This design was run with modified .lib files in place of the original ASAP7 PDK's. Gate delays, capacitances and power were changed (see the excerpt below), so these are not the results of the original ASAP7. The PDK's .lef, .gds and wire RC files are unchanged.

===== src/rtl/serial_rx_burst_master.sv =====
// serial_rx_burst_master
// Master-side receive port: accepts a burst of words from a slave over LANES
// serial lines. Each word starts with a slave_valid/master_ready handshake.
// Completed words queue in a first-word-fall-through FIFO for the consumer.
module serial_rx_burst_master #(
    parameter int unsigned DATA_LEN   = 8,
    parameter int unsigned BURST_LEN  = 12,
    parameter int unsigned LANES      = 1,
    parameter int unsigned FIFO_DEPTH = 4,
    parameter int unsigned MSB_FIRST  = 0
) (
    input  logic                            clk,
    input  logic                            reset,
    input  logic [1:0]                      instruction,
    input  logic [BURST_LEN-1:0]            burst_num,
    input  logic [LANES-1:0]                rx_data,
    input  logic                            slave_valid,
    output logic                            master_ready,
    output logic [DATA_LEN-1:0]             data_out,
    output logic                            data_valid,
    input  logic                            data_ready,
    output logic [$clog2(FIFO_DEPTH+1)-1:0] fifo_level,
    output logic                            busy,
    output logic                            rx_done
);

    localparam int unsigned BEATS = DATA_LEN / LANES;
    localparam int unsigned BW    = (BEATS > 1) ? $clog2(BEATS) : 1;
    localparam int unsigned PW    = $clog2(FIFO_DEPTH);
    localparam int unsigned LW    = $clog2(FIFO_DEPTH + 1);
    localparam logic [DATA_LEN-1:0] ONE = DATA_LEN'(1);

    typedef enum logic [1:0] {
        IDLE,
        WAIT_HANDSHAKE,
        RECEIVE
    } state_t;

    state_t               state, state_nxt;
    logic [BURST_LEN-1:0] burst_lat;
    logic [BURST_LEN:0]   word_cnt;
    logic [BW-1:0]        beat_cnt;
    logic [DATA_LEN-1:0]  word_buf;
    logic [DATA_LEN-1:0]  assembled;
    logic                 rx_done_q;

    logic                 start, abort, capture, word_done, push, pop, last_word, full;
    int unsigned          pos;
    logic [LANES-1:0]     lane_bits;

    logic [DATA_LEN-1:0]  mem [FIFO_DEPTH];
    logic [PW-1:0]        wr_ptr, rd_ptr;
    logic [LW-1:0]        level;

    assign start     = (state == IDLE) && (instruction == 2'b11);
    assign abort     = (state != IDLE) && (instruction == 2'b01);
    assign last_word = (word_cnt == {1'b0, burst_lat});
    assign full      = (level == LW'(FIFO_DEPTH));
    assign push      = word_done && !abort;
    assign pop       = data_valid && data_ready;

    // Current word with this cycle's lane bits merged in at their beat position
    always_comb begin
        assembled = word_buf;
        pos       = 0;
        lane_bits = '0;
        for (int unsigned j = 0; j < LANES; j++) begin
            pos = 32'(beat_cnt) * LANES + j;
            if (MSB_FIRST != 0) pos = DATA_LEN - 1 - pos;
            lane_bits = rx_data >> j;
            assembled = (assembled & ~(ONE << pos)) | (DATA_LEN'(lane_bits[0]) << pos);
        end
    end

    // Next-state logic; abort overrides any same-cycle word completion
    always_comb begin
        state_nxt    = state;
        capture      = 1'b0;
        word_done    = 1'b0;
        master_ready = 1'b0;
        case (state)
            IDLE: begin
                if (instruction == 2'b11) state_nxt = WAIT_HANDSHAKE;
            end
            WAIT_HANDSHAKE: begin
                master_ready = !full;
                if (slave_valid && !full) begin
                    capture = 1'b1;
                    if (BEATS == 1) word_done = 1'b1;
                    else            state_nxt = RECEIVE;
                end
            end
            RECEIVE: begin
                capture = 1'b1;
                if (beat_cnt == BW'(BEATS - 1)) word_done = 1'b1;
            end
            default: state_nxt = IDLE;
        endcase
        if (word_done) state_nxt = last_word ? IDLE : WAIT_HANDSHAKE;
        if (abort)     state_nxt = IDLE;
    end

    // FSM state, burst counters and word assembly register
    always_ff @(posedge clk) begin
        if (reset) begin
            state     <= IDLE;
            burst_lat <= '0;
            word_cnt  <= '0;
            beat_cnt  <= '0;
            word_buf  <= '0;
            rx_done_q <= 1'b0;
        end else begin
            state     <= state_nxt;
            rx_done_q <= push && last_word;
            if (start) begin
                burst_lat <= burst_num;
                word_cnt  <= '0;
            end else if (push && !last_word) begin
                word_cnt  <= word_cnt + 1'b1;
            end
            // beat counter only runs while the next cycle is still mid-word
            if (state_nxt != RECEIVE) beat_cnt <= '0;
            else if (capture)         beat_cnt <= beat_cnt + 1'b1;
            if (capture) word_buf <= assembled;
        end
    end

    // Output FIFO pointers and occupancy
    always_ff @(posedge clk) begin
        if (reset) begin
            wr_ptr <= '0;
            rd_ptr <= '0;
            level  <= '0;
        end else begin
            if (push) wr_ptr <= wr_ptr + 1'b1;
            if (pop)  rd_ptr <= rd_ptr + 1'b1;
            if (push && !pop)      level <= level + 1'b1;
            else if (pop && !push) level <= level - 1'b1;
        end
    end

    // FIFO storage; contents are qualified by level so need no reset
    always_ff @(posedge clk) begin
        if (push) mem[wr_ptr] <= assembled;
    end

    assign data_valid = (level != '0);
    assign data_out   = data_valid ? mem[rd_ptr] : '0;
    assign fifo_level = level;
    assign busy       = (state != IDLE);
    assign rx_done    = rx_done_q;

endmodule


===== config.mk =====
export PLATFORM = asap7
export DESIGN_NAME = serial_rx_burst_master
export DESIGN_NICKNAME = d
export VERILOG_FILES = /design/src/rtl/serial_rx_burst_master.sv
export SDC_FILE = /design/constraint.sdc
export NUM_CORES = 1
export LEC_CHECK = 0
export ABC_AREA = 1
export ABC_CLOCK_PERIOD_IN_PS = 340
export BUFFER_PORTS_ARGS = -buffer_cell BUFx2_ASAP7_75t_R
export CAP_MARGIN = 20
export CORE_MARGIN = 1
export CORE_UTILIZATION = 60
export CORNER = TC
export DETAILED_ROUTE_END_ITERATION = 16
export PLACE_DENSITY = 0.81
export SLEW_MARGIN = 0
export SYNTH_ARGS = -nofsm -noshare
export SYNTH_HDL_FRONTEND = slang
export SYNTH_SLANG_ARGS = --single-unit
export TC_NLDM_LIB_FILES = /design/modified/asap7sc7p5t_AO_RVT_TT_nldm_211120.lib /design/modified/asap7sc7p5t_INVBUF_RVT_TT_nldm_220122.lib /design/modified/asap7sc7p5t_OA_RVT_TT_nldm_211120.lib /design/modified/asap7sc7p5t_SIMPLE_RVT_TT_nldm_211120.lib /design/modified/asap7sc7p5t_SEQ_RVT_TT_nldm_220123.lib

===== constraint.sdc =====
# times in ps, capacitances in fF
create_clock -name clk -period 340 [get_ports clk]
set_clock_uncertainty 10 [all_clocks]
set_input_delay 51 -clock clk [delete_from_list [all_inputs] [get_ports clk]]
set_output_delay 51 -clock clk [all_outputs]
set_load 0.5 [all_outputs]

===== asap7_excerpts/config.mk =====
# From asap7/config.mk (excerpt)
# The design's config.mk overrides what is set with ?=.
export DONT_USE_CELLS          = *x1p*_ASAP7* *xp*_ASAP7*
export DONT_USE_CELLS          += SDF* ICG*
export MIN_ROUTING_LAYER       ?= M2
export MIN_CLK_ROUTING_LAYER   ?= M4
export MAX_ROUTING_LAYER       ?= M7

===== asap7_excerpts/tech.lef =====
# From asap7/lef/asap7_tech_1x_201209.lef (excerpt)
LAYER M2
  TYPE ROUTING ;
  DIRECTION HORIZONTAL ;
  WIDTH 0.018 ;
  PITCH 0.045 0.036 ;
END M2
LAYER M3
  TYPE ROUTING ;
  DIRECTION VERTICAL ;
  PITCH 0.036 ;
  WIDTH 0.018 ;
END M3
LAYER M4
  TYPE ROUTING ;
  DIRECTION HORIZONTAL ;
  PITCH 0.048 ;
  WIDTH 0.024 ;
END M4
LAYER M5
  TYPE ROUTING ;
  DIRECTION VERTICAL ;
  PITCH 0.048 ;
  WIDTH 0.024 ;
END M5
LAYER M6
  TYPE ROUTING ;
  DIRECTION HORIZONTAL ;
  PITCH 0.064 ;
  WIDTH 0.032 ;
END M6
LAYER M7
  TYPE ROUTING ;
  DIRECTION VERTICAL ;
  PITCH 0.064 ;
  WIDTH 0.032 ;
  TYPE ROUTING ;
  DIRECTION VERTICAL ;
END M7
# From asap7/lef/asap7sc7p5t_28_R_1x_220121a.lef (excerpt)
SITE asap7sc7p5t
  CLASS CORE ;
  SIZE 0.054 BY 0.270 ;
END asap7sc7p5t

===== asap7_excerpts/setRC.tcl =====
# From asap7/setRC.tcl (excerpt)
# Resistance in kohm and capacitance in fF, per um of wire. Final timing uses extracted values instead.
set_layer_rc -layer M2 -resistance 4.62311E-02 -capacitance 1.84542E-01
set_layer_rc -layer M3 -resistance 3.63251E-02 -capacitance 1.53955E-01
set_layer_rc -layer M4 -resistance 2.03083E-02 -capacitance 1.89434E-01
set_layer_rc -layer M5 -resistance 1.93005E-02 -capacitance 1.71593E-01
set_layer_rc -layer M6 -resistance 1.18619E-02 -capacitance 1.76146E-01
set_layer_rc -layer M7 -resistance 1.25311E-02 -capacitance 1.47030E-01
set_wire_rc -signal -resistance 3.23151E-02 -capacitance 1.73323E-01
set_wire_rc -clock -resistance 5.13971E-02 -capacitance 1.44549E-01

===== asap7_excerpts/modified/cells.lib =====
/* modified .lib: these are not the original PDK's values */
/* An excerpt, not the whole library; the values are the modified ones that the flow read. Cells:
   for some kinds of gate, the type with the most instances after synthesis (run 1). Some cells of
   the worst setup path after layout (run 1) are included. Delay tables are given for some arcs of
   that path, cut to the rows and columns near its slews and loads. Of an arc's conditions, only
   those that set its delay on the path are kept. The other tables are samples, cut to their first
   index points. All files have the units and conditions of the first. Everything else is left out.
   */
/* /design/modified/asap7sc7p5t_AO_RVT_TT_nldm_211120.lib (modified) */
library (asap7sc7p5t_AO_RVT_TT_nldm_211120) {
  delay_model : table_lookup;
  capacitive_load_unit (1,ff);
  leakage_power_unit : "1pW";
  time_unit : "1ps";
  voltage_unit : "1V";
  nom_voltage : 0.7;
  lu_table_template (delay_template_7x7_x1) {
    variable_1 : input_net_transition;
    variable_2 : total_output_net_capacitance;
  }
  cell (AO21x1_ASAP7_75t_R) {
    area : 0.08748;
    leakage_power () {
      value : 124.973;
    }
    pin (Y) {
      direction : output;
      function : "(A1 * A2) + (B)";
      max_capacitance : 46.08;
      timing () {
        related_pin : "B";
        timing_sense : positive_unate;
        timing_type : combinational;
        when : "(!A1 * A2)";
        cell_fall (delay_template_7x7_x1) {
          index_1 ("10, 20, 40, 80");
          index_2 ("0.72, 1.44, 2.88");
          values ( \
            "20.9555, 23.8544, 28.8547", \
            "23.3865, 26.2662, 31.2748", \
            "27.4946, 30.4713, 35.5613", \
            "33.3916, 36.5063, 41.7561" \
          );
        }
      }
    }
    pin (A1) {
      direction : input;
      capacitance : 0.717272;
      rise_capacitance : 0.717272;
      fall_capacitance : 0.706248;
    }
    pin (A2) {
      direction : input;
      capacitance : 0.735326;
      rise_capacitance : 0.735326;
      fall_capacitance : 0.734797;
    }
    pin (B) {
      direction : input;
      capacitance : 0.736251;
      rise_capacitance : 0.728218;
      fall_capacitance : 0.736251;
    }
  }
  cell (AOI21x1_ASAP7_75t_R) {
    area : 0.11664;
    pin (Y) {
      direction : output;
      function : "(!A1 * !B) + (!A2 * !B)";
      max_capacitance : 23.04;
      timing () {
        related_pin : "A2";
        timing_sense : negative_unate;
        timing_type : combinational;
        cell_rise (delay_template_7x7_x1) {
          index_1 ("5, 10, 20");
          index_2 ("0.72, 1.44, 2.88");
          values ( \
            "9.74073, 12.4284, 17.7499", \
            "11.0435, 13.7643, 19.0919", \
            "13.4105, 16.3112, 21.6763" \
          );
        }
      }
    }
    pin (A1) {
      direction : input;
      capacitance : 1.43515;
      rise_capacitance : 1.41749;
      fall_capacitance : 1.43515;
    }
    pin (A2) {
      direction : input;
      capacitance : 1.24264;
      rise_capacitance : 1.24264;
      fall_capacitance : 1.24158;
    }
    pin (B) {
      direction : input;
      capacitance : 1.46334;
      rise_capacitance : 1.46334;
      fall_capacitance : 1.4608;
    }
  }
}
/* /design/modified/asap7sc7p5t_INVBUF_RVT_TT_nldm_220122.lib (modified) */
library (asap7sc7p5t_INVBUF_RVT_TT_nldm_211120) {
  lu_table_template (delay_template_7x7_x1) {
    variable_1 : input_net_transition;
    variable_2 : total_output_net_capacitance;
  }
  cell (BUFx2_ASAP7_75t_R) {
    area : 0.0729;
    leakage_power () {
      value : 109.141;
    }
    pin (Y) {
      direction : output;
      function : "A";
      max_capacitance : 92.16;
      timing () {
        related_pin : "A";
        timing_sense : positive_unate;
        timing_type : combinational;
        cell_rise (delay_template_7x7_x1) {
          index_1 ("20, 40");
          index_2 ("1.44, 2.88");
          values ( \
            "16.4337, 18.8811", \
            "20.4455, 22.9696" \
          );
        }
      }
    }
    pin (A) {
      direction : input;
      capacitance : 0.544965;
      rise_capacitance : 0.544965;
      fall_capacitance : 0.544915;
    }
  }
  cell (INVx1_ASAP7_75t_R) {
    area : 0.04374;
    leakage_power () {
      value : 29.1605;
    }
    pin (Y) {
      direction : output;
      function : "!A";
      max_capacitance : 46.08;
      timing () {
        related_pin : "A";
        timing_sense : negative_unate;
        timing_type : combinational;
        cell_fall (delay_template_7x7_x1) {
          index_1 ("20, 40, 80");
          index_2 ("2.88, 5.76, 11.52");
          values ( \
            "22.2661, 33.5134, 56.1428", \
            "29.7457, 42.4093, 64.9226", \
            "40.1679, 57.0424, 82.3238" \
          );
        }
      }
    }
    pin (A) {
      direction : input;
      capacitance : 0.725316;
      rise_capacitance : 0.725316;
      fall_capacitance : 0.724987;
    }
  }
}
/* /design/modified/asap7sc7p5t_OA_RVT_TT_nldm_211120.lib (modified) */
library (asap7sc7p5t_OA_RVT_TT_nldm_211120) {
  lu_table_template (delay_template_7x7_x1) {
    variable_1 : input_net_transition;
    variable_2 : total_output_net_capacitance;
  }
  cell (OA21x2_ASAP7_75t_R) {
    area : 0.10206;
    leakage_power () {
      value : 154.705;
    }
    pin (Y) {
      direction : output;
      function : "(A1 * B) + (A2 * B)";
      max_capacitance : 92.16;
      timing () {
        related_pin : "A1";
        timing_sense : positive_unate;
        timing_type : combinational;
        cell_rise (delay_template_7x7_x1) {
          index_1 ("5, 10, 20");
          index_2 ("1.44, 2.88, 5.76");
          values ( \
            "22.7177, 26.6897, 33.5838", \
            "24.3557, 28.3251, 35.2106", \
            "27.921, 31.8301, 38.7277" \
          );
        }
      }
    }
    pin (A1) {
      direction : input;
      capacitance : 0.693355;
      rise_capacitance : 0.683931;
      fall_capacitance : 0.693355;
    }
    pin (A2) {
      direction : input;
      capacitance : 0.731114;
      rise_capacitance : 0.729905;
      fall_capacitance : 0.731114;
    }
    pin (B) {
      direction : input;
      capacitance : 0.715817;
      rise_capacitance : 0.715817;
      fall_capacitance : 0.706389;
    }
  }
}
/* /design/modified/asap7sc7p5t_SIMPLE_RVT_TT_nldm_211120.lib (modified) */
library (asap7sc7p5t_SIMPLE_RVT_TT_nldm_211120) {
  lu_table_template (delay_template_7x7_x1) {
    variable_1 : input_net_transition;
    variable_2 : total_output_net_capacitance;
  }
  power_lut_template (power_template_7x7_x1) {
    variable_1 : input_transition_time;
    variable_2 : total_output_net_capacitance;
  }
  cell (AND2x2_ASAP7_75t_R) {
    area : 0.08748;
    leakage_power () {
      value : 80.8844;
    }
    pin (Y) {
      direction : output;
      function : "(A * B)";
      max_capacitance : 92.16;
      timing () {
        related_pin : "A";
        timing_sense : positive_unate;
        timing_type : combinational;
        cell_rise (delay_template_7x7_x1) {
          index_1 ("5, 10, 20");
          index_2 ("1.44, 2.88, 5.76");
          values ( \
            "25.1156, 29.7469, 37.7934", \
            "26.6812, 31.2986, 39.376", \
            "29.665, 34.2744, 42.3313" \
          );
        }
      }
    }
    pin (A) {
      direction : input;
      capacitance : 0.473659;
      rise_capacitance : 0.473659;
      fall_capacitance : 0.460701;
    }
    pin (B) {
      direction : input;
      capacitance : 0.515796;
      rise_capacitance : 0.515504;
      fall_capacitance : 0.515796;
    }
  }
  cell (NAND2x1_ASAP7_75t_R) {
    area : 0.08748;
    leakage_power () {
      value : 54.7413;
    }
    pin (Y) {
      direction : output;
      function : "(!A) + (!B)";
      max_capacitance : 46.08;
      timing () {
        related_pin : "A";
        timing_sense : negative_unate;
        timing_type : combinational;
        cell_rise (delay_template_7x7_x1) {
          index_1 ("5, 10, 20");
          index_2 ("0.72, 1.44");
          values ( \
            "9.13185, 11.7403", \
            "10.6414, 13.3355", \
            "13.8606, 16.504" \
          );
        }
      }
      internal_power () {
        related_pin : "B";
        rise_power (power_template_7x7_x1) {
          index_1 ("5, 10, 20");
          index_2 ("0.72, 1.44");
          values ( \
            "0.190017, 0.197576", \
            "0.182542, 0.188464", \
            "0.175147, 0.179653" \
          );
        }
      }
    }
    pin (A) {
      direction : input;
      capacitance : 1.01989;
      rise_capacitance : 1.01989;
      fall_capacitance : 0.98259;
    }
    pin (B) {
      direction : input;
      capacitance : 1.02004;
      rise_capacitance : 1.01851;
      fall_capacitance : 1.02004;
    }
  }
  cell (NOR2x1_ASAP7_75t_R) {
    area : 0.08748;
    leakage_power () {
      value : 47.5964;
    }
    pin (Y) {
      direction : output;
      function : "(!A * !B)";
      max_capacitance : 46.08;
      timing () {
        related_pin : "A";
        timing_sense : negative_unate;
        timing_type : combinational;
        cell_rise (delay_template_7x7_x1) {
          index_1 ("5, 10");
          index_2 ("0.72, 1.44");
          values ( \
            "8.35653, 10.8827", \
            "9.71036, 12.2565" \
          );
        }
      }
      internal_power () {
        related_pin : "B";
        rise_power (power_template_7x7_x1) {
          index_1 ("5, 10");
          index_2 ("0.72, 1.44, 2.88");
          values ( \
            "0.285101, 0.290689, 0.294704", \
            "0.276062, 0.28466, 0.287045" \
          );
        }
      }
    }
    pin (A) {
      direction : input;
      capacitance : 1.0314;
      rise_capacitance : 0.992655;
      fall_capacitance : 1.0314;
    }
    pin (B) {
      direction : input;
      capacitance : 1.0477;
      rise_capacitance : 1.0477;
      fall_capacitance : 1.04515;
    }
  }
  cell (OR3x1_ASAP7_75t_R) {
    area : 0.08748;
    leakage_power () {
      value : 87.92;
    }
    pin (Y) {
      direction : output;
      function : "(A) + (B) + (C)";
      max_capacitance : 46.08;
      timing () {
        related_pin : "A";
        timing_sense : positive_unate;
        timing_type : combinational;
        cell_rise (delay_template_7x7_x1) {
          index_1 ("5, 10");
          index_2 ("0.72, 1.44");
          values ( \
            "14.236, 17.5105", \
            "16.029, 19.2973" \
          );
        }
      }
    }
    pin (A) {
      direction : input;
      capacitance : 0.822198;
      rise_capacitance : 0.822198;
      fall_capacitance : 0.819283;
    }
    pin (B) {
      direction : input;
      capacitance : 0.768756;
      rise_capacitance : 0.753023;
      fall_capacitance : 0.768756;
    }
    pin (C) {
      direction : input;
      capacitance : 0.769154;
      rise_capacitance : 0.751952;
      fall_capacitance : 0.769154;
    }
  }
  cell (XOR2x2_ASAP7_75t_R) {
    area : 0.16038;
    leakage_power () {
      value : 181.864;
    }
    pin (Y) {
      direction : output;
      function : "(A * !B) + (!A * B)";
      max_capacitance : 92.16;
      timing () {
        related_pin : "A";
        timing_sense : positive_unate;
        timing_type : combinational;
        when : "!B";
        cell_rise (delay_template_7x7_x1) {
          index_1 ("5, 10, 20");
          index_2 ("1.44, 2.88");
          values ( \
            "27.5488, 32.221", \
            "28.9915, 33.6604", \
            "31.6665, 36.3137" \
          );
        }
      }
    }
    pin (A) {
      direction : input;
      capacitance : 0.893212;
      rise_capacitance : 0.813973;
      fall_capacitance : 0.893212;
    }
    pin (B) {
      direction : input;
      capacitance : 0.94287;
      rise_capacitance : 0.94287;
      fall_capacitance : 0.935407;
    }
  }
}
/* /design/modified/asap7sc7p5t_SEQ_RVT_TT_nldm_220123.lib (modified) */
library (asap7sc7p5t_SEQ_RVT_TT_nldm_220123) {
  lu_table_template (delay_template_7x7) {
    variable_1 : input_net_transition;
    variable_2 : total_output_net_capacitance;
  }
  power_lut_template (passive_power_template_7x1) {
    variable_1 : input_transition_time;
  }
  cell (DFFHQNx1_ASAP7_75t_R) {
    area : 0.2916;
    leakage_power () {
      value : 121.761;
    }
    pin (QN) {
      direction : output;
      function : "IQN";
      max_capacitance : 46.08;
      timing () {
        related_pin : "CLK";
        timing_sense : non_unate;
        timing_type : rising_edge;
        cell_rise (delay_template_7x7) {
          index_1 ("20, 40");
          index_2 ("1.44, 2.88, 5.76");
          values ( \
            "47.102, 53.6899, 64.7346", \
            "51.5865, 58.1791, 69.2203" \
          );
        }
      }
    }
    pin (CLK) {
      direction : input;
      capacitance : 0.602915;
      rise_capacitance : 0.602573;
      fall_capacitance : 0.602915;
      internal_power () {
        when : "(!D * !QN)";
        fall_power (passive_power_template_7x1) {
          index_1 ("5, 10");
          values ( \
            "0.522192, 0.519069" \
          );
        }
      }
    }
    pin (D) {
      direction : input;
      capacitance : 0.709704;
      rise_capacitance : 0.709704;
      fall_capacitance : 0.705747;
    }
    ff (IQN,IQNN) {
      clocked_on : "CLK";
      next_state : "!D";
    }
  }
}

The following results are with the modified .lib, not the original.
# Use of the excerpt's cells after synthesis (run 1)
# synth_cells_by_type
lib_cell,count,area_um2
NAND2x1,88,7.698
DFFHQNx1,80,23.328
NOR2x1,62,5.424
AO21x1,57,4.986
INVx1,45,1.968
AOI21x1,27,3.149
OA21x2,24,2.449
XOR2x2,18,2.887
BUFx2,17,1.239
AND2x2,8,0.700
OR3x1,3,0.262
types not in the excerpt (19),85,11.037
total,514,65.129

# Cell delays on the worst setup path of the routed design (run 1)
# Extracted parasitics: loads include the wires, and delays are computed at the effective capacitance, not at the whole load.
# layout_path_start
kind,reg-to-output
launch_clk_at_ps,50.3
# layout_path_arcs
lib_cell,arc,edge_in_out,input_wire_delay_ps,input_transition_ps,fanout,load_cap_fF,arc_delay_ps
DFFHQNx1,CLK to QN,rise to rise,0.0,35.4,2,1.50,50.8
INVx1,A to Y,rise to fall,0.1,20.9,8,8.19,43.1
AO21x1,B to Y,fall to fall,0.4,74.1,1,0.80,32.9
AO21x1,B to Y,fall to fall,0.1,11.1,1,1.33,23.6
AOI21x1,A2 to Y,fall to rise,0.1,14.2,1,1.23,14.0
BUFx2,A to Y,rise to rise,0.2,28.9,1,0.69,16.9
# layout_capture
arrival_ps,232.5
t_required_ps,279.0
path_slack_ps,46.5

The following results are with the modified .lib, not the original.
==> flow_metrics.py, run 1 <==
metrics = {
    "power": {
        "powerDensity_nw_per_um2": 9920,
        "power.internal_uw": 423,
        "pwr-share-clk": 0.245,
        "p_leak_uw": 0.0445,
        "seqPwrFrac": 0.421,
        "pwr-share-comb": 0.334,
        "switching_share": 0.390,
        "p_sw_uw": 271,
        "vdd_ir_drop_max_mv": 4.81,
    },
    "global_route": {
        "use_m4": 0.0242,
        "grt_pass1_vias": 4013,
        "grtUsagem3": 0.162,
        "grt_max_degree": 26,
        "grt_pass1_wl_um": 1830,
        "grt_util_m2": 0.237,
        "busiest_layer": "M2",
        "grtUsageTotal": 0.0918,
        "grt_overflow": 0,
    },
    "clock_tree": {
        "cts_setup_buffers": 0,
        "worstSkewPairLatency_ps": 52,
        "cts_resized": 0,
        "cts_tree": "built",
        "cts_hold_buf": 0,
        "clock_path_buffers": 2,
        "cts_sinks": 80,
        "cts.root.buffer_cell": "BUFx2",
        "cts_inserted_buffers": 9,
        "clkTransAtPathRegs_ps": 37,
        "cts_max_level": 3,
    },
    "worst_setup_path": {
        "arrival_ps": 233,
        "setup.worst_path.class": "reg -> out",
        "crit_required_ps": 279,
        "crit_fanout": 8,
        "start_kind": "flop",
        "end_kind": "output port",
    },
    "placed_design": {
        "portBuffers": 33,
        "place.gp.congestion": 0.541,
        "dpl.hpwl_um": 781,
        "place_area_um2": 68.7,
    },
    "floorplanning": {
        "rows": 38,
        "dieWidth_um": 12.4,
        "die_h_um": 12.4,
        "die_area_um2": 154,
        "initial_core_util": 0.612,
        "core-area_um2": 106,
        "io_pins": 34,
    },
    "yosys": {
        "syn-num-nets": 533,
        "synth_xor_area_frac": 0.0493,
        "synth-seq-cells": 80,
        "yosys.area_share.simple": 0.277,
        "ys_types": 30,
        "yosysWarnings": 1,
        "synth_area_um2": 65.1,
        "synth_fa_ha_area_frac": 0,
        "netlist_instances": 514,
        "synth_comb_area_leader": "simple AND/OR/NAND/NOR gates",
        "synth_area_per_cell_um2": 0.127,
        "synth_area_leader_cell": "DFFHQNx1",
        "synth_area_leaders": "DFFHQNx1 (36%), NAND2x1 (12%), NOR2x1 (8.3%), AO21x1 (7.7%), AOI21x1 (4.8%)",
        "synth_compound_area_frac": 0.248,
        "seq_area_frac_synth": 0.358,
        "synth_top_area_frac": 0.358,
    },
    "sta": {
        "setup_violations": 0,
        "tns_ps": 0,
        "holdWs_ps": 18.3,
        "drv_slew": 0,
        "rsz0062_at_grt": "false",
        "final.period_utilization": 0.863,
        "tightest_slew_ps": 195,
        "finalHoldViolCount": 0,
        "timing.fmax_ghz": 3.41,
        "relSlewSlack": 0.390,
        "min_period_ps": 293,
    },
    "detailed_routing": {
        "dr.pass1.iters": 5,
        "post_drt_wl_per_cell_um": 1.75,
        "viasPerCell": 6.77,
        "routed-via-count": 4242,
        "wl_um": 1100,
        "postRouteAntennaNets": 0,
        "route.detailed.drc": 0,
        "drtIter0Drc": 101,
    },
    "final_layout": {
        "antennaDiodeCount": 0,
        "drive_gt1_frac": 0.261,
        "final_nets": 565,
        "area_growth_pct": 7.45,
        "fin_util": 0.658,
        "stdcell_area_um2": 70.0,
    },
    "job": {
        "drv_cap": 0,
    },
    "worst_hold_path": {
        "hp-class": "in -> reg",
    },
    "outcome": {
        "status": "finished clean",
    },
}
## area by class of cell
type / count / area, µm²
clock buffers: 12 / 0.977
multi-input cells: 361 / 37.4
inverters: 51 / 2.43
well taps: 76 / 2.22
fillers: 568 / 36.4
flip-flops and latches: 80 / 23.3
clock inverters: 4 / 0.350
repair buffers: 43 / 3.28
## worst max-delay path, cell delays in order (launching register included)
cell and delay [ps]:
DFFHQNx1 51, INVx1 43, AO21x1 33, AO21x1 24
AOI21x1 14, BUFx2 17
## cells in the final DEF (no fill, tap or decap), types with 3 or more instances in the layout
master,n
INVx1,45
AO21x1,57
NAND3x1,7
INVx4,4
INVx2,3
NOR2x1,62
NAND2x1,88
BUFx2,42
NOR3x1,3
NOR2x2,5
AOI211x1,9
NAND2x2,6
OAI21x1,20
XOR2x2,18
BUFx3,12
OR3x1,3
AOI21x1,27
AND3x1,3
OA21x2,24
OA211x2,12
DFFHQNx1,80
AND2x2,8
## power groups by stage
stage / clock (µW) / sequential (µW) / combinational (µW)
floorplan: 0 / 302 / 176
detailed placement: 0 / 304 / 233
finish: 170 / 293 / 232
CTS: 171 / 293 / 233
global route: 181 / 294 / 245
global placement: 0 / 304 / 231
## cell families after synthesis
group,after synthesis
AO/OA/AOI/OAI,151
XOR/XNOR,20
buffers and inverters,73
flip-flops,80
AND/OR/NAND/NOR,190
## layer usage
layer | share of wire | wire (µm) | vias up
M7 | 0 | 0 | -
M6 | 0 | 0 | 0
M5 | 0.025 | 27 | 0
M4 | 0.084 | 92 | 28
M3 | 0.44 | 477 | 191
M2 | 0.45 | 498 | 2292
M1 | - | - | 1731
## flip-flops by register name (all words and copies together) (netlist names), 3 cells and up, named ones only
signal,cells
fifo_level,3
word_buf,8
mem,32
word_cnt,13
burst_lat,12
beat_cnt,3
## path summary, 6_finish.rpt
path | endpoint | start | slack (ps) | cells after the start
worst min-delay path | word_buf[3] | reset | 18 | 2
worst max register to register | fifo_level[1] | fifo_level[2] | 53 | 8
worst max-delay path | data_out[7] | flop | 47 | 5
worst min register to register | word_buf[2] | word_buf[2] | 42 | 1
## stage by stage
| stage | total power (µW) | instances | setup WS, ps |
|---|---|---|---|
| 5_1_grt | 720 | 627 | 34.6 |
| 3_3_place_gp | 535 | 611 | 57.9 |
| 6_report | 694 | 627 | 46.5 |
| 2_1_floorplan | 477 | 514 | 69.9 |
| 3_5_place_dp | 537 | 611 | 57.2 |
| 4_1_cts | 697 | 627 | 44.0 |
## synthesized netlist by cell type (all sizes together)
master,number
AOI211,9
AO22,2
XOR2,18
DFFHQN,80
AND3,3
NAND2,94
INV,51
OAI21,20
NOR2,67
AO21,57
OA21,24
OR3,5
AND4,1
AOI21,27
BUF,22
XNOR2,2
NOR3,3
AND2,8
NAND3,7
OA211,12
OR2,2
Power figures use the tool's default switching activity.
==> run 2, diff against run 1 <==
==> constraint.sdc (replaced) <==
# times in ps, capacitances in fF
create_clock -name clk -period 340 [get_ports clk]
set_clock_uncertainty 10 [all_clocks]
set_input_delay 34 -clock clk [delete_from_list [all_inputs] [get_ports clk]]
set_output_delay 34 -clock clk [all_outputs]
set_load 0.5 [all_outputs]
The following results are with the modified .lib, not the original.
==> run 2 against run 1 <==
Effect of this change:
- utilization grew 1.4 points
- maximum frequency shrank 0.69%
- combinational power is essentially flat
- critical endpoint unchanged
- design area grew 2.1%
- sequential power is essentially flat
- count of clock-buffer cells in the layout grew 1
- setup slack lost 2.1 ps
- die area is the same
- register-to-register slack lost 2 ps
- sequential share of layout area shrank 0.69 points
- largest power group unchanged
==> flow_metrics.py, run 2 (synthesized netlist as in run 1, its figures left out) <==
metrics = {
    "detailed_routing": {
        "wl_m4_um": 80,
        "m3_length_um": 480,
        "route.detailed.drc": 0,
        "drtIter0Drc": 80,
        "postRouteAntennaNets": 0,
        "post_drt_wl_per_cell_um": 1.69,
        "viasPerCell": 6.68,
        "dr.pass1.iters": 3,
        "drt-m2-wl_um": 490,
        "wl_um": 1080,
        "routed-via-count": 4263,
    },
    "clock_tree": {
        "worstSkewPairLatency_ps": 50,
        "cts_inserted_buffers": 9,
        "clkTransAtPathRegs_ps": 33,
        "cts_resized": 0,
        "cts.root.buffer_cell": "BUFx2",
        "cts_max_level": 3,
        "cts_sinks": 80,
        "cts_tree": "built",
        "clock_path_buffers": 2,
    },
    "sta": {
        "tightest_slew_ps": 96.7,
        "min_period_ps": 296,
        "drv_slew": 0,
        "tns_ps": 0,
        "relSlewSlack": 0.698,
        "final.period_utilization": 0.869,
        "rsz0062_at_grt": "false",
        "timing.fmax_ghz": 3.38,
        "worst_slack_ps": 44.5,
        "finalHoldViolCount": 0,
        "setup_violations": 0,
    },
    "worst_hold_path": {
        "hp-class": "in -> reg",
    },
    "final_layout": {
        "fin_util": 0.672,
        "biggestRegsByFlops": "mem (32), word_cnt (13), burst_lat (12)",
        "drive_gt1_frac": 0.276,
        "final_common_cell": "NAND2x1",
        "final_nets": 578,
        "final_cell_mix": "NAND2x1 (88), DFFHQNx1 (80), NOR2x1 (62), AO21x1 (57), BUFx2 (54)",
        "antennaDiodeCount": 0,
        "largest_reg_flops": 32,
        "area_growth_pct": 9.74,
        "top_register": "mem",
    },
    "global_route": {
        "grt_pass1_vias": 3963,
        "grtUsageTotal": 0.0896,
        "grt_pass1_wl_um": 1780,
        "grt_overflow": 0,
        "grt_max_degree": 27,
    },
    "job": {
        "drv_cap": 0,
    },
    "placed_design": {
        "portBuffers": 33,
        "place.gp.congestion": 0.530,
        "dpl.hpwl_um": 770,
        "dp_slack_ps": 55.3,
    },
    "floorplanning": {
        "initial_core_util": 0.612,
        "dieWidth_um": 12.4,
        "die_area_um2": 154,
        "die_h_um": 12.4,
        "core-area_um2": 106,
        "io_pins": 34,
        "rows": 38,
    },
    "power": {
        "power_uw": 744,
        "powerDensity_nw_per_um2": 10400,
        "vdd_ir_drop_max_mv": 9.36,
        "p_leak_uw": 0.0461,
    },
    "worst_setup_path": {
        "crit_fanout": 9,
        "arrival_ps": 252,
        "start_kind": "flop",
        "crit_required_ps": 296,
        "setup.worst_path.class": "reg -> out",
        "end_kind": "output port",
    },
    "outcome": {
        "status": "finished clean",
    },
}
## run 2: cell types whose count changed in the layout (fill, tap and decap cells not counted), sizes merged
cell and delta:
INV -3, BUF +14
## run 2: per-stage QoR
step                area, µm²  cells  hold WS (ps)
finish                   71.5    638          4.07
global route             71.5    638        0.0165
CTS                      70.6    626         0.847
detailed placement       68.7    612          42.7
global placement         68.7    612          42.4
floorplan                65.1    514          41.0
## run 2: power breakdown
group,total [µW],switching [µW],internal (µW)
Sequential,293,17.9,275
Clock,217,110,107
Combinational,235,136,98.8
## run 2: critical path, stage by stage (launching register included)
cell,delay [ps]
DFFHQNx1,46
BUFx3,21
INVx1,45
AO21x1,34
AO21x1,24
AOI21x1,13
BUFx2,17
## run 2: cell type report
| cell class | instances | area, µm² |
|---|---|---|
| Clock buffer | 13 | 1.76 |
| Clock inverter | 1 | 0.0875 |
| Fill cell | 573 | 34.9 |
| Inverter | 51 | 2.43 |
| Multi-Input combinational cell | 361 | 37.4 |
| Sequential cell | 80 | 23.3 |
| Tap cell | 76 | 2.22 |
| Timing Repair Buffer | 56 | 4.24 |
## run 2: layer usage
metal,share of wire,global-route usage,vias up
M1,-,-,1754
M4,0.074,0.0250,27
M2,0.45,0.227,2322
M5,0.025,0.0297,0
M7,0,0,-
M6,0,0,0
M3,0.45,0.160,160
## run 2: worst paths after layout
check          startpoint       endpoint  slack, ps  cells after the start
min          burst_num[7]   burst_lat[7]          4                      2
max                  flop    data_out[7]         44                      6
min reg2reg   word_buf[2]    word_buf[2]         42                      1
max reg2reg   beat_cnt[0]  fifo_level[2]         51                     10
## run 2: repair_timing
action,in CTS,in global routing
endpoints found under the setup margin,0,0
hold buffers,0,12
setup buffers,0,0
endpoints found under the hold margin,0,12
==> run 3, diff against run 2 <==
--- a/config.mk
+++ b/config.mk
@@ -10,10 +10,9 @@
 export BUFFER_PORTS_ARGS = -buffer_cell BUFx2_ASAP7_75t_R
 export CAP_MARGIN = 20
 export CORE_MARGIN = 1
-export CORE_UTILIZATION = 60
+export CORE_UTILIZATION = 43
 export CORNER = TC
 export DETAILED_ROUTE_END_ITERATION = 16
-export PLACE_DENSITY = 0.81
 export SLEW_MARGIN = 0
 export SYNTH_ARGS = -nofsm -noshare
 export SYNTH_HDL_FRONTEND = slang
The following results are with the modified .lib, not the original.
==> run 3 against run 2 <==
Effect of this change:
- wire length grew 3.2%
- via count shrank 2.3%
- setup slack got worse by 5.7 ps
- hold slack improved by 1.8 ps
- die area increased by 33%
- sequential cell count stayed put
- critical path depth is 1 higher
- cell count is 0.63% higher
- power fell by 5.3%
- maximum frequency is 1.9% lower
- critical path type is now reg -> reg
- critical endpoint is now mem[0][2]
- largest cell class unchanged
==> flow_metrics.py, run 3 (synthesized netlist as in run 1, its figures left out) <==
metrics = {
    "clock_tree": {
        "cts_resized": 0,
        "cts_max_level": 3,
        "clkTransAtPathRegs_ps": 21,
        "cts_sinks": 80,
        "cts_tree": "built",
        "worstSkewPairLatency_ps": 48,
        "clock_path_buffers": 2,
        "cts_setup_buffers": 0,
        "cts_inserted_buffers": 9,
        "cts_hold_buf": 0,
        "cts.root.buffer_cell": "BUFx4",
    },
    "detailed_routing": {
        "route.detailed.drc": 0,
        "post_drt_wl_per_cell_um": 1.73,
        "wl_um": 1110,
        "postRouteAntennaNets": 0,
        "dr.pass1.iters": 4,
        "drt-m2-wl_um": 532,
        "routed-via-count": 4167,
        "wl_m4_um": 72,
        "viasPerCell": 6.49,
        "highest_layer": "M5",
        "m3_length_um": 491,
        "drtIter0Drc": 94,
    },
    "sta": {
        "timing.fmax_ghz": 3.32,
        "min_period_ps": 301,
        "relSlewSlack": 0.727,
        "finalHoldViolCount": 0,
        "rsz0062_at_grt": "false",
        "final.period_utilization": 0.886,
        "tightest_slew_ps": 87.5,
        "drv_slew": 0,
        "setup_violations": 0,
        "tns_ps": 0,
    },
    "floorplanning": {
        "rows": 45,
        "die_h_um": 14.3,
        "initial_core_util": 0.437,
        "io_pins": 34,
        "dieWidth_um": 14.3,
        "die_area_um2": 205,
        "core-area_um2": 149,
    },
    "global_route": {
        "grtUsageTotal": 0.0683,
        "grt_pass1_wl_um": 1830,
        "grt_overflow": 0,
        "grt_max_degree": 25,
        "grt_pass1_vias": 3814,
    },
    "final_layout": {
        "fin_util": 0.475,
        "final_common_cell": "NAND2x1",
        "area_growth_pct": 8.55,
        "drive_gt1_frac": 0.263,
        "biggestRegsByFlops": "mem (32), word_cnt (13), burst_lat (12)",
        "antennaDiodeCount": 0,
        "final_cell_mix": "NAND2x1 (88), DFFHQNx1 (80), NOR2x1 (62), AO21x1 (57), INVx1 (45)",
        "largest_reg_flops": 32,
        "top_register": "mem",
        "final_nets": 567,
    },
    "power": {
        "pwr-share-clk": 0.255,
        "powerDensity_nw_per_um2": 9970,
        "seqPwrFrac": 0.417,
        "switching_share": 0.376,
        "power.internal_uw": 440,
        "p_sw_uw": 265,
        "vdd_ir_drop_max_mv": 2.87,
        "pwr-share-comb": 0.328,
        "p_leak_uw": 0.0450,
        "power_uw": 705,
    },
    "worst_hold_path": {
        "hp-class": "in -> reg",
    },
    "worst_setup_path": {
        "r2r_slack_ps": 39,
        "end_kind": "flop",
        "crit_fanout": 16,
        "crit_required_ps": 367,
        "start_kind": "flop",
        "arrival_ps": 328,
        "setup.worst_path.class": "reg -> reg",
    },
    "job": {
        "drv_cap": 0,
    },
    "placed_design": {
        "dpl.hpwl_um": 811,
        "portBuffers": 33,
        "place.gp.congestion": 0.525,
    },
    "outcome": {
        "status": "finished clean",
    },
}
-- run 3: power by group through the flow --
stage / sequential, µW / combinational [µW] / clock (µW)
floorplan: 302 / 176 / 0
global placement: 304 / 234 / 0
detailed placement: 304 / 234 / 0
CTS: 294 / 235 / 183
global route: 295 / 245 / 192
finish: 294 / 231 / 180
-- run 3: per-layer routing --
layer / vias up / GRT usage
M1: 1733 / -
M2: 2249 / 0.173
M3: 171 / 0.121
M4: 14 / 0.0254
M5: 0 / 0.0141
M6: 0 / 0
M7: - / 0
-- run 3: worst max-delay path, cell delays in order (launching register included) --
cell and delay (ps):
DFFHQNx1 72, INVx8 28, NAND2x2 15, NOR2x2 14, NAND2x2 19, OR3x2 74
NAND2x1 23, OA21x2 26
-- run 3: area by class of cell --
class | count | area [µm²]
fill | 792 | 78.2
multi-input combinational | 361 | 37.4
sequential | 80 | 23.3
timing repair buffer | 45 | 3.51
tap | 90 | 2.62
inverter | 51 | 2.43
clock buffer | 11 | 1.09
clock inverter | 4 | 0.306
-- run 3: through the flow --
| step | instances | area, µm² | hold slack (ps) | setup WS [ps] |
|---|---|---|---|---|
| floorplan | 514 | 65.1 | 41.0 | 69.9 |
| CTS | 642 | 70.7 | 5.73 | 41.5 |
| global route | 642 | 70.7 | 3.71 | 27.9 |
| detailed placement | 627 | 69.3 | 42.4 | 42.9 |
| finish | 642 | 70.7 | 5.83 | 38.7 |
| global placement | 627 | 69.3 | 42.4 | 47.1 |
-- run 3: worst paths after layout --
path,endpoint,cells after the start,from
setup / recovery,mem[0][2],7,beat_cnt[2]
hold / removal,fifo_level[1],2,reset
setup reg to reg,mem[0][2],7,beat_cnt[2]
hold reg to reg,word_buf[3],1,word_buf[3]
